==> config.mk <==
export PLATFORM = asap7
export DESIGN_NAME = dvbs2_tx_frame_sched
export DESIGN_NICKNAME = d
export VERILOG_FILES = /design/src/rtl/dvbs2_tx_pkg.sv /design/src/rtl/dvbs2_tx_byte_serializer.sv /design/src/rtl/dvbs2_tx_frame_sched.sv
export SDC_FILE = /design/constraint.sdc
export NUM_CORES = 1
export LEC_CHECK = 0
export ABC_AREA = 1
export BUFFER_PORTS_ARGS = -buffer_cell BUFx2_ASAP7_75t_R
export CELL_PAD_IN_SITES_DETAIL_PLACEMENT = 1
export CELL_PAD_IN_SITES_GLOBAL_PLACEMENT = 1
export CORE_MARGIN = 1
export CORE_UTILIZATION = 45
export CORNER = TC
export DETAILED_ROUTE_END_ITERATION = 16
export PLACE_DENSITY_LB_ADDON = 0.1
export SLEW_MARGIN = 40
export SYNTH_ARGS = -nofsm -noshare
export SYNTH_HDL_FRONTEND = slang
export SYNTH_HIERARCHICAL = 1
export SYNTH_MINIMUM_KEEP_SIZE = 0
export SYNTH_SLANG_ARGS = --single-unit
==> constraint.sdc <==
# times in ps, capacitances in fF
create_clock -name clk -period 412 [get_ports clk]
set_input_delay 41.2 -clock clk [delete_from_list [all_inputs] [get_ports clk]]
set_output_delay 41.2 -clock clk [all_outputs]
set_load 3 [all_outputs]
==> src/rtl/dvbs2_tx_pkg.sv <==
// rtl/dvbs2_tx_pkg.sv - shared constants, pktIn bit map, FSM states and null-packet ROM for the DVB-S2 frame scheduler
package dvbs2_tx_pkg;

  localparam int TS_PKT_BYTES = 188;
  localparam int TS_PKT_BITS  = 1504;
  localparam logic [7:0] TS_SYNC = 8'h47;

  // pktIn bundle bit positions
  localparam int PKTIN_BITS        = 0;
  localparam int PKTIN_PKT_START   = 1;
  localparam int PKTIN_PKT_END     = 2;
  localparam int PKTIN_VALID       = 3;
  localparam int PKTIN_FRAME_START = 4;
  localparam int PKTIN_FRAME_END   = 5;

  typedef enum logic [0:0] {IDLE = 1'b0, SEND = 1'b1} fsm_state_t;

  // Null TS packet: header 47 1F FF 10 (PID 0x1FFF), payload all 0xFF
  function automatic logic [7:0] null_byte(input logic [7:0] idx);
    case (idx)
      8'd0:    null_byte = 8'h47;
      8'd1:    null_byte = 8'h1F;
      8'd2:    null_byte = 8'hFF;
      8'd3:    null_byte = 8'h10;
      default: null_byte = 8'hFF;
    endcase
  endfunction

endpackage

==> src/rtl/dvbs2_tx_byte_serializer.sv <==
// rtl/dvbs2_tx_byte_serializer.sv - 8-bit MSB-first shifter with bit counter and load slot
//   clk, reset (sync, active-low), clear (flush)
//   load/load_data : byte written into the shifter (only while slot_open)
//   bit_valid/bit_out : current bit held at shifter[7]
//   slot_open : shifter empty or presenting its last bit, so a load keeps the stream gap-free
module dvbs2_tx_byte_serializer (
  input  logic       clk,
  input  logic       reset,
  input  logic       clear,
  input  logic       load,
  input  logic [7:0] load_data,
  output logic       bit_valid,
  output logic       bit_out,
  output logic       slot_open
);

  logic [7:0] shreg;
  logic [2:0] cnt;
  logic       full;

  assign bit_valid = full;
  assign bit_out   = shreg[7];
  assign slot_open = ~full | (cnt == 3'd7);

  // The consumer samples bit_out on the same edge that shifts it away.
  always_ff @(posedge clk) begin
    if (!reset || clear) begin
      shreg <= 8'd0;
      cnt   <= 3'd0;
      full  <= 1'b0;
    end else if (load) begin
      shreg <= load_data;
      cnt   <= 3'd0;
      full  <= 1'b1;
    end else if (full) begin
      if (cnt == 3'd7) begin
        full <= 1'b0;
        cnt  <= 3'd0;
      end else begin
        shreg <= {shreg[6:0], 1'b0};
        cnt   <= cnt + 3'd1;
      end
    end
  end

endmodule

==> src/rtl/dvbs2_tx_frame_sched.sv <==
// rtl/dvbs2_tx_frame_sched.sv - DVB-S2 TX frame scheduler: TS byte stream to serial pktIn bundle
//   clk, reset (sync, active-low); tx_enable; nextFrame (sampled in IDLE only)
//   s_tdata/s_tvalid/s_tlast/s_tready : 188-byte TS packet byte stream in
//   pktIn[5:0] = {frameEnd,frameStart,pktValid,pktEnd,pktStart,pktBits}, registered
//   busy, frame_cnt (completed frames, wraps), pkt_err (sticky framing error)
//   Optional NULL_PKT_INSERT_EN: null packets fill starved packet boundaries, adds null_cnt[15:0]
module dvbs2_tx_frame_sched
  import dvbs2_tx_pkg::*;
#(
  parameter int PKTS_PER_FRAME = 4,
  parameter int FRAME_CNT_W    = 16
) (
  input  logic                   clk,
  input  logic                   reset,
  input  logic                   tx_enable,
  input  logic [7:0]             s_tdata,
  input  logic                   s_tvalid,
  input  logic                   s_tlast,
  output logic                   s_tready,
  input  logic                   nextFrame,
  output logic [5:0]             pktIn,
  output logic                   busy,
  output logic [FRAME_CNT_W-1:0] frame_cnt,
  output logic                   pkt_err
`ifdef NULL_PKT_INSERT_EN
  ,
  output logic [15:0]            null_cnt
`endif
);

  localparam logic [0:0]  ST_IDLE     = IDLE;
  localparam logic [0:0]  ST_SEND     = SEND;
  localparam logic [11:0] FRAME_BYTES = 12'(PKTS_PER_FRAME * TS_PKT_BYTES);
  localparam logic [10:0] LAST_BIT    = 11'(TS_PKT_BITS - 1);
  localparam logic [7:0]  LAST_BYTE   = 8'(TS_PKT_BYTES - 1);
  localparam logic [3:0]  LAST_PKT    = 4'(PKTS_PER_FRAME - 1);

  logic [0:0]  state;
  logic [10:0] bit_cnt;
  logic [3:0]  pkt_idx;
  logic [7:0]  in_idx;   // byte position within packet on the input side
  logic [11:0] in_tot;   // bytes loaded into this frame

  logic       ser_valid, ser_bit, ser_slot, ser_load;
  logic [7:0] ser_data;
  logic       sending, can_load, emit, real_load;
  logic       pkt_first, pkt_last, frame_last, start_frame;

  assign sending     = (state == ST_SEND);
  assign can_load    = sending & ser_slot & (in_tot < FRAME_BYTES);
  assign emit        = sending & ser_valid;
  assign pkt_first   = (bit_cnt == 11'd0);
  assign pkt_last    = (bit_cnt == LAST_BIT);
  assign frame_last  = pkt_last & (pkt_idx == LAST_PKT);
  assign start_frame = ~sending & tx_enable & nextFrame;

`ifdef NULL_PKT_INSERT_EN
  logic null_active, null_start, null_load;

  // A packet boundary with no upstream byte ready starts a null packet
  // in the same slot, so the frame never stalls between packets.
  always_comb begin
    null_start = can_load & ~null_active & (in_idx == 8'd0) & ~s_tvalid;
    null_load  = null_start | (null_active & can_load);
    s_tready   = can_load & ~null_active;
    real_load  = s_tready & s_tvalid;
    ser_load   = real_load | null_load;
    ser_data   = null_load ? null_byte(in_idx) : s_tdata;
  end

  always_ff @(posedge clk) begin
    if (!reset) begin
      null_active <= 1'b0;
      null_cnt    <= 16'd0;
    end else begin
      if (!sending)
        null_active <= 1'b0;
      else if (null_start)
        null_active <= 1'b1;
      else if (null_load && in_idx == LAST_BYTE)
        null_active <= 1'b0;
      if (null_start)
        null_cnt <= null_cnt + 16'd1;
    end
  end
`else
  always_comb begin
    s_tready  = can_load;
    real_load = can_load & s_tvalid;
    ser_load  = real_load;
    ser_data  = s_tdata;
  end
`endif

  dvbs2_tx_byte_serializer u_ser (
    .clk       (clk),
    .reset     (reset),
    .clear     (~sending),
    .load      (ser_load),
    .load_data (ser_data),
    .bit_valid (ser_valid),
    .bit_out   (ser_bit),
    .slot_open (ser_slot)
  );

  always_ff @(posedge clk) begin
    if (!reset) begin
      state     <= ST_IDLE;
      pktIn     <= 6'd0;
      busy      <= 1'b0;
      frame_cnt <= '0;
      pkt_err   <= 1'b0;
      bit_cnt   <= 11'd0;
      pkt_idx   <= 4'd0;
      in_idx    <= 8'd0;
      in_tot    <= 12'd0;
    end else begin
      pktIn <= 6'd0;
      if (emit) begin
        pktIn[PKTIN_BITS]        <= ser_bit;
        pktIn[PKTIN_PKT_START]   <= pkt_first;
        pktIn[PKTIN_PKT_END]     <= pkt_last;
        pktIn[PKTIN_VALID]       <= 1'b1;
        pktIn[PKTIN_FRAME_START] <= pkt_first & (pkt_idx == 4'd0);
        pktIn[PKTIN_FRAME_END]   <= frame_last;
      end

      // busy stays high through the cycle that shows frameEnd
      busy <= sending | start_frame;

      if (start_frame)
        state <= ST_SEND;
      else if (emit && frame_last)
        state <= ST_IDLE;

      if (emit && frame_last)
        frame_cnt <= frame_cnt + 1'b1;

      if (!sending) begin
        bit_cnt <= 11'd0;
        pkt_idx <= 4'd0;
        in_idx  <= 8'd0;
        in_tot  <= 12'd0;
      end else begin
        if (emit) begin
          bit_cnt <= pkt_last ? 11'd0 : bit_cnt + 11'd1;
          if (pkt_last)
            pkt_idx <= frame_last ? 4'd0 : pkt_idx + 4'd1;
        end
        if (ser_load) begin
          in_idx <= (in_idx == LAST_BYTE) ? 8'd0 : in_idx + 8'd1;
          in_tot <= in_tot + 12'd1;
        end
      end

      if (real_load && (((in_idx == 8'd0) && (s_tdata != TS_SYNC)) ||
                        (s_tlast != (in_idx == LAST_BYTE))))
        pkt_err <= 1'b1;
    end
  end

endmodule

==> impl_metrics.prom, run 1 <==
# TYPE chip_impl_metric gauge
chip_impl_info{name="status",value="completed"} 1
chip_impl_metric{name="utilization",unit=""} 0.515
chip_impl_info{name="cts_tree",value="done"} 1
chip_impl_metric{name="die_area",unit="µm²"} 174
chip_impl_metric{name="post_synth_num_cell_types",unit=""} 31
chip_impl_metric{name="post_route_cells_drive_above_1_share",unit=""} 0.276
chip_impl_metric{name="timing.final.crit_share",unit=""} 0.853
chip_impl_metric{name="timing.final.max_slew_violations",unit=""} 0
chip_impl_metric{name="firstDrtPassIters",unit=""} 2
chip_impl_metric{name="finalSetupTns",unit="ps"} 0
chip_impl_info{name="worst_hold_path_type",value="in2reg"} 1
chip_impl_info{name="rsz0062_at_grt",value="false"} 1
chip_impl_metric{name="wl",unit="µm"} 972
chip_impl_metric{name="routed_via_density",unit=""} 6.12
chip_impl_metric{name="finalNetCount",unit=""} 517
chip_impl_metric{name="async_flop_share",unit=""} 0
chip_impl_metric{name="timing.final.setup_violations",unit=""} 0
chip_impl_metric{name="floorplan.die.width",unit="µm"} 13.2
chip_impl_metric{name="initial_core_util",unit=""} 0.457
chip_impl_info{name="synth_common_cells",value="72 x DFFHQNx1, 69 x INVx1, 54 x NOR2x1"} 1
chip_impl_metric{name="wl_cell",unit="µm"} 1.65
chip_impl_info{name="synth_flop_cell",value="DFFHQNx1"} 1
chip_impl_metric{name="cts_sinks",unit=""} 72
chip_impl_metric{name="rr_worst_depth",unit=""} 10
chip_impl_metric{name="synth_seq_area_share",unit=""} 0.373
chip_impl_metric{name="hold_violations",unit=""} 0
chip_impl_metric{name="final.setup_skew",unit="ps"} 4.32
chip_impl_metric{name="power_density",unit="nW/µm²"} 6670
chip_impl_metric{name="clock.fmax",unit="GHz"} 2.85
chip_impl_info{name="synth.top_cells.by_area",value="DFFHQNx1 37%, NOR2x1 8.4%, NAND2x1 7.5%"} 1
chip_impl_info{name="cts_root_buf",value="BUFx4"} 1
chip_impl_metric{name="worst_ep_required_time",unit="ps"} 464
chip_impl_metric{name="core.rowCount",unit=""} 41
chip_impl_info{name="cp-start-kind",value="register"} 1
chip_impl_info{name="worstHoldEndpoint",value="u_ser/shreg[2]"} 1
chip_impl_info{name="reg_to_reg_endpoint",value="frame_cnt[15]"} 1
chip_impl_metric{name="design.core.area",unit="µm²"} 123
chip_impl_metric{name="route.detailed.drc",unit=""} 0
chip_impl_metric{name="pin_count_of_the_biggest_net_entering_global_routing",unit=""} 24
chip_impl_metric{name="routabilityCongestion",unit=""} 0.511
chip_impl_metric{name="dpl_worst_slack",unit="ps"} 56.6
chip_impl_info{name="synth_most_common_cell",value="DFFHQNx1"} 1
chip_impl_metric{name="synth.cell_area",unit="µm²"} 56.3
chip_impl_metric{name="register_area",unit="µm²"} 21.0
chip_impl_metric{name="number_of_cts_inserted_buffers",unit=""} 9
chip_impl_metric{name="htreeDepth",unit=""} 3
chip_impl_metric{name="slew_headroom",unit=""} 0.588
chip_impl_metric{name="syn2layout_area_growth",unit="%"} 12.8
chip_impl_metric{name="routed-via-count",unit=""} 3609
chip_impl_metric{name="port_buffers",unit=""} 38
chip_impl_info{name="critPathCaptureType",value="register"} 1
chip_impl_metric{name="tightestPinTransition",unit="ps"} 132
chip_impl_metric{name="clock_path_buffers",unit=""} 2
chip_impl_metric{name="final.setup.worst_slack",unit="ps"} 60.7
chip_impl_metric{name="pin_count",unit=""} 39
chip_impl_metric{name="drtAntennaViolNets",unit=""} 0
chip_impl_metric{name="synth.top_cell.area_share",unit=""} 0.373
chip_impl_metric{name="ys.warnings.count",unit=""} 33
chip_impl_metric{name="design_area",unit="µm²"} 63.5
chip_impl_metric{name="cts_post_setup_buffers_inserted",unit=""} 0
chip_impl_metric{name="final.min_clock_period",unit="ps"} 351
chip_impl_metric{name="clk_latency",unit="ps"} 64
chip_impl_metric{name="maxCapViolCount",unit=""} 0
chip_impl_metric{name="dpl.hpwl",unit="µm"} 759
chip_impl_metric{name="min_path_cells",unit=""} 4
chip_impl_metric{name="worst_setup_hold_path_clk_slew",unit="ps"} 24
chip_impl_metric{name="drt_iter0_markers",unit=""} 54
chip_impl_metric{name="layout.filler_cells",unit=""} 862
chip_impl_metric{name="timing.critical_path.arrival",unit="ps"} 404
chip_impl_metric{name="timing.reg2reg.setup_slack",unit="ps"} 61
chip_impl_info{name="critPathKind",value="reg2reg"} 1
chip_impl_metric{name="multi_input_area",unit="µm²"} 30.9
chip_impl_metric{name="first_pass_grt_wire_length",unit="µm"} 1660
chip_impl_metric{name="grt_overflow_total",unit=""} 0
chip_impl_metric{name="placed_cell_area",unit="µm²"} 60.9
chip_impl_metric{name="synth.ff_latch_count",unit=""} 72
chip_impl_metric{name="chipHeight",unit="µm"} 13.2
chip_impl_metric{name="crit_fanout",unit=""} 8
chip_impl_metric{name="first_global_vias",unit=""} 3684
chip_impl_metric{name="synth.avg_cell_area",unit="µm²"} 0.123
chip_impl_metric{name="post_synthesis_instance_total",unit=""} 459
chip_impl_metric{name="antenna_cells",unit=""} 0
chip_impl_info{name="critical_hold_path_startpoint",value="s_tdata[2]"} 1
chip_impl_info{name="synthDominantAreaCellType",value="DFFHQNx1"} 1
chip_impl_metric{name="p_leak",unit="µW"} 0.0556
chip_impl_metric{name="vdd_ir_drop_max",unit="V"} 0.00354
chip_impl_metric{name="globalRouteTotalUtil",unit=""} 0.0733
chip_impl_info{name="rr_startpoint",value="u_ser/bit_valid"} 1
chip_impl_metric{name="post_syn_nets",unit=""} 473
## logic make-up after synthesis
family / synth area share
flip-flops: 0.373
buffers and inverters: 0.0772
AO/OA/AOI/OAI: 0.166
XOR/XNOR: 0.0114
AND/OR/NAND/NOR: 0.372
## sequential cells by signal, indices dropped and copies added (netlist names), 3 cells and up
| register | cells |
|---|---|
| pkt_idx | 4 |
| frame_cnt | 16 |
| bit_cnt | 11 |
| u_ser/shreg | 8 |
| in_tot | 12 |
| in_idx | 8 |
| u_ser/cnt | 3 |
| pktIn | 6 |
## layout by cell type (no fill, tap or decap), types with 2 or more instances in the layout
| cell | Yosys | final |
|---|---|---|
| OAI21x1 | 17 | 17 |
| XOR2x2 | 3 | 3 |
| AND2x2 | 23 | 23 |
| BUFx2 | 4 | 39 |
| NAND2x2 | 8 | 8 |
| NOR2x1 | 54 | 54 |
| OR4x2 | 3 | 3 |
| AO21x1 | 23 | 23 |
| BUFx4 | 0 | 9 |
| AOI211x1 | 4 | 4 |
| OA21x2 | 16 | 16 |
| AND3x1 | 26 | 26 |
| BUFx3 | 2 | 2 |
| INVx1 | 69 | 69 |
| NAND2x1 | 48 | 48 |
| NAND3x1 | 9 | 9 |
| NOR3x1 | 8 | 8 |
| BUFx24 | 0 | 2 |
| OR2x2 | 6 | 6 |
| AOI21x1 | 25 | 25 |
| OR3x1 | 8 | 8 |
| INVx2 | 7 | 7 |
| BUFx10 | 0 | 2 |
| DFFHQNx1 | 72 | 72 |
| AND4x1 | 2 | 2 |
| OR5x1 | 2 | 2 |
| INVx3 | 3 | 4 |
| NOR2x2 | 10 | 10 |
| BUFx4f | 2 | 2 |
## how the worst max path moves through the flow
stage / startpoint / end / slack [ps] / cells after the start
CTS: u_ser/bit_valid / frame_cnt[15] / 57 / 10
floorplan: u_ser/cnt[0] / u_ser/shreg[2] / 52 / 12
finish: u_ser/bit_valid / frame_cnt[15] / 61 / 10
global route: u_ser/bit_valid / frame_cnt[15] / 42 / 10
detailed placement: u_ser/bit_valid / frame_cnt[15] / 57 / 10
global placement: u_ser/bit_valid / frame_cnt[15] / 63 / 10
## worst max-delay path, stage by stage, from the launching register on
cell and delay (ps):
DFFHQNx1 77, INVx1 38, NAND2x2 38, NOR2x2 26, NAND2x2 31, NOR2x2 29
NAND2x2 28, NOR2x2 25, NAND2x2 17, NOR2x1 17, NOR2x2 11
## repair_timing
action	CTS	global route
hold buffers	1	0
resized for setup	0	0
setup endpoints to repair	0	0
endpoints found under the hold margin	1	0
## where the power goes
group / switching [µW] / leakage (µW) / total [µW] / internal [µW]
clock network: 76.1 / 0.00347 / 193 / 117
logic: 14.5 / 0.0364 / 22.6 / 8.04
registers: 0.867 / 0.0158 / 207 / 207
## through the flow
step	cells	power, µW	hold slack (ps)
after floorplan	459	234	48.5
final	590	423	13.3
after global routing	590	435	9.09
after global placement	573	239	53.3
after detailed placement	573	239	53.4
after CTS	590	426	10.6
## routing by layer
| metal | vias up | global-route usage | routed length [µm] |
|---|---|---|---|
| M1 | 1543 | - | - |
| M2 | 1926 | 0.157 | 410 |
| M3 | 110 | 0.151 | 488 |
| M4 | 30 | 0.0262 | 47 |
| M5 | 0 | 0.0227 | 25 |
| M6 | 0 | 0 | 0 |
| M7 | - | 0 | 0 |
## final cells by class
| class | count | area share |
|---|---|---|
| clock inverter | 1 | 0.00115 |
| timing repair buffer | 41 | 0.0476 |
| multi-input combinational | 300 | 0.487 |
| inverter | 79 | 0.0574 |
| clock buffer | 15 | 0.0384 |
| sequential | 72 | 0.331 |
| tap | 82 | 0.0377 |
No activity file was read; power rests on OpenSTA's default activity.
==> run 2: changes to the inputs <==
- CORE_MARGIN: 1 -> 2.5
- CORE_UTILIZATION: 45 -> 43
- clock period: 412 -> 285 ps (I/O delays scaled with it)
==> run 2 against run 1 <==
Net effect: the flow now finishes with violations (negative setup slack); maximum frequency up 17%; first-iteration DRC count grew 11%; via count rose by 6.4%; clock skew down 0.15 ps; count of clock-buffer cells in the layout fell by 2; power increased by 48%; worst hold slack got worse by 8.2 ps; utilization increased by 3.3 points; cell count increased by 8.8%; sequential power is 45% higher; sequential share of layout area is 2.7 points lower; highest routed layer unchanged.
==> impl_metrics.prom, run 2 (synthesis results as in run 1) <==
# TYPE chip_impl_metric gauge
chip_impl_metric{name="layout.filler_cells",unit=""} 928
chip_impl_metric{name="dpl.hpwl",unit="µm"} 867
chip_impl_metric{name="drt_iter0_markers",unit=""} 60
chip_impl_metric{name="m2_length",unit="µm"} 446
chip_impl_metric{name="worst_ep_required_time",unit="ps"} 339
chip_impl_metric{name="port_buffers",unit=""} 38
chip_impl_metric{name="syn2layout_area_growth",unit="%"} 23.0
chip_impl_metric{name="firstDrtPassIters",unit=""} 2
chip_impl_metric{name="clk_latency",unit="ps"} 66
chip_impl_metric{name="power.combinational.fraction",unit=""} 0.070
chip_impl_metric{name="final.min_clock_period",unit="ps"} 300
chip_impl_metric{name="crit_fanout",unit=""} 5
chip_impl_metric{name="drtAntennaViolNets",unit=""} 0
chip_impl_metric{name="chipHeight",unit="µm"} 16.4
chip_impl_metric{name="final.setup.worst_slack",unit="ps"} -15.3
chip_impl_metric{name="timing.final.crit_share",unit=""} 1.05
chip_impl_metric{name="htreeDepth",unit=""} 3
chip_impl_info{name="worst_hold_path_type",value="in2reg"} 1
chip_impl_info{name="violations",value="negative setup slack"} 1
chip_impl_metric{name="core.rowCount",unit=""} 41
chip_impl_metric{name="clock_path_buffers",unit=""} 2
chip_impl_info{name="layout.cells.most_common_list",value="72 x DFFHQNx1, 67 x INVx1, 49 x NOR2x1"} 1
chip_impl_info{name="layout_commonest_cell",value="DFFHQNx1"} 1
chip_impl_metric{name="initial_core_util",unit=""} 0.446
chip_impl_metric{name="routed-via-count",unit=""} 3840
chip_impl_metric{name="floorplan.die.width",unit="µm"} 16.4
chip_impl_metric{name="min_path_cells",unit=""} 3
chip_impl_metric{name="switchingPower",unit="µW"} 146
chip_impl_info{name="rr_startpoint",value="u_ser/cnt[1]"} 1
chip_impl_info{name="cts_root_buf",value="BUFx4"} 1
chip_impl_metric{name="design.core.area",unit="µm²"} 126
chip_impl_metric{name="slew_headroom",unit=""} 0.690
chip_impl_metric{name="final.setup_skew",unit="ps"} 4.17
chip_impl_metric{name="tightestPinTransition",unit="ps"} 99.3
chip_impl_info{name="cp-start-kind",value="register"} 1
chip_impl_metric{name="timing.final.setup_violations",unit=""} 26
chip_impl_metric{name="largest_reg_flops",unit=""} 16
chip_impl_metric{name="wl",unit="µm"} 1110
chip_impl_metric{name="vdd_ir_drop_max",unit="V"} 0.00302
chip_impl_metric{name="timing.reg2reg.setup_slack",unit="ps"} -15
chip_impl_metric{name="whs",unit="ps"} 5.17
chip_impl_info{name="critPathCaptureType",value="register"} 1
chip_impl_metric{name="routabilityCongestion",unit=""} 0.518
chip_impl_metric{name="place_inst",unit=""} 605
chip_impl_metric{name="grt_overflow_total",unit=""} 0
chip_impl_metric{name="cts_sinks",unit=""} 72
chip_impl_metric{name="maxCapViolCount",unit=""} 0
chip_impl_metric{name="routed-wl-m4",unit="µm"} 61
chip_impl_metric{name="utilization",unit=""} 0.549
chip_impl_metric{name="share_of_power_burned_in_the_clock_network",unit=""} 0.450
chip_impl_metric{name="first_pass_grt_wire_length",unit="µm"} 1830
chip_impl_metric{name="switching_share",unit=""} 0.233
chip_impl_metric{name="report.power.total",unit="µW"} 625
chip_impl_metric{name="route.m3.wl",unit="µm"} 565
chip_impl_metric{name="die_area",unit="µm²"} 270
chip_impl_info{name="critical_hold_path_startpoint",value="nextFrame"} 1
chip_impl_metric{name="hold_violations",unit=""} 0
chip_impl_metric{name="layout.cells.non_filler",unit=""} 642
chip_impl_info{name="status",value="finished with violations"} 1
chip_impl_metric{name="pin_count_of_the_biggest_net_entering_global_routing",unit=""} 14
chip_impl_info{name="cts_tree",value="done"} 1
chip_impl_info{name="biggest_register",value="frame_cnt"} 1
chip_impl_metric{name="post_route_cells_drive_above_1_share",unit=""} 0.364
chip_impl_info{name="rsz0062_at_grt",value="true"} 1
chip_impl_info{name="reg_to_reg_endpoint",value="in_tot[6]"} 1
chip_impl_metric{name="antenna_cells",unit=""} 0
chip_impl_metric{name="internal_power",unit="µW"} 479
chip_impl_metric{name="p_leak",unit="µW"} 0.0673
chip_impl_info{name="reg_top3",value="frame_cnt (16), in_tot (12), bit_cnt (11)"} 1
chip_impl_metric{name="rr_worst_depth",unit=""} 11
chip_impl_metric{name="timing.critical_path.arrival",unit="ps"} 354
chip_impl_metric{name="routed_via_density",unit=""} 5.98
chip_impl_metric{name="wl_cell",unit="µm"} 1.73
chip_impl_metric{name="pin_count",unit=""} 39
chip_impl_metric{name="number_of_cts_inserted_buffers",unit=""} 9
chip_impl_metric{name="power.share.sequential",unit=""} 0.479
chip_impl_metric{name="route.detailed.drc",unit=""} 0
chip_impl_metric{name="globalRouteTotalUtil",unit=""} 0.0526
chip_impl_info{name="critPathKind",value="reg2reg"} 1
chip_impl_info{name="worstHoldEndpoint",value="busy"} 1
chip_impl_metric{name="timing.final.max_slew_violations",unit=""} 0
chip_impl_metric{name="power_density",unit="nW/µm²"} 9030
chip_impl_metric{name="finalNetCount",unit=""} 569
chip_impl_metric{name="clock.fmax",unit="GHz"} 3.33
chip_impl_metric{name="worst_setup_hold_path_clk_slew",unit="ps"} 25
chip_impl_metric{name="first_global_vias",unit=""} 3967
==> run 2: changes by cell type in the layout (fill, tap and decap cells not counted), moves of 3 or more <==
cell / before / now
NOR2x1: 54 / 49
NAND2x2: 8 / 11
BUFx3: 2 / 39
NOR2x2: 10 / 15
NAND2x1: 48 / 45
INVx5: 0 / 3
BUFx6f: 0 / 6
BUFx2: 39 / 46
==> run 2: how the worst max path moves through the flow <==
stage	from	to	slack, ps
after detailed placement	u_ser/cnt[1]	in_idx[7]	-4
after global routing	u_ser/cnt[1]	s_tready	-29
after CTS	u_ser/cnt[0]	s_tready	-19
after floorplan	u_ser/cnt[0]	u_ser/shreg[2]	-43
after global placement	u_ser/cnt[1]	in_tot[4]	-0.2
final	u_ser/cnt[1]	in_tot[6]	-15
==> run 2: layer usage <==
layer / track usage / vias to the layer above / share of wire
M1: - / 1646 / -
M2: 0.104 / 2076 / 0.40
M3: 0.112 / 86 / 0.51
M4: 0.0186 / 32 / 0.055
M5: 0.0205 / 0 / 0.033
M6: 0 / 0 / 0
M7: 0 / - / 0
==> run 2: repair_timing <==
item                                    CTS  global route
gates resized for setup                  14             3
gates cloned                              1             0
endpoints found under the setup margin    7            32
pin swaps                                11            18
hold buffers                              8             1
hold endpoints to repair                  7             1
setup buffers                             6             5
==> run 2: area by class of cell <==
type / instances / area, µm² / share of cell area
repair buffers: 92 / 7.90 / 0.114
flip-flops and latches: 72 / 21.0 / 0.303
repair inverters: 1 / 0.0729 / 0.00105
clock inverters: 3 / 0.277 / 0.00400
well taps: 82 / 2.39 / 0.0346
multi-input cells: 300 / 31.6 / 0.457
inverters: 79 / 3.72 / 0.0537
clock buffers: 13 / 2.20 / 0.0318
==> run 2: power groups by stage <==
stage / sequential, µW / clock [µW] / combinational, µW
CTS: 300 / 285 / 43.1
global route: 300 / 295 / 46.4
detailed placement: 313 / 0 / 37.6
global placement: 313 / 0 / 37.4
finish: 300 / 281 / 43.9
floorplan: 313 / 0 / 26.8
==> run 2: critical path, cell delays in order (launching register included) <==
cell and delay [ps]:
DFFHQNx1 65, NOR2x2 18, AOI21x1 20, INVx3 11, BUFx3 20, NAND2x2 10
NOR3x1 18, NAND3x2 31, BUFx6f 29, BUFx6f 18, OR3x1 20, AND3x1 26
==> run 2: stage by stage <==
step,setup slack (ps),instance area [µm²],TNS (ps)
after global routing,-29.3,69.2,-561
final,-15.3,69.2,-173
after CTS,-18.7,68.5,-208
after floorplan,-43.2,56.8,-607
after detailed placement,-4.08,64.2,-8.39
after global placement,-0.152,64.2,-0.200
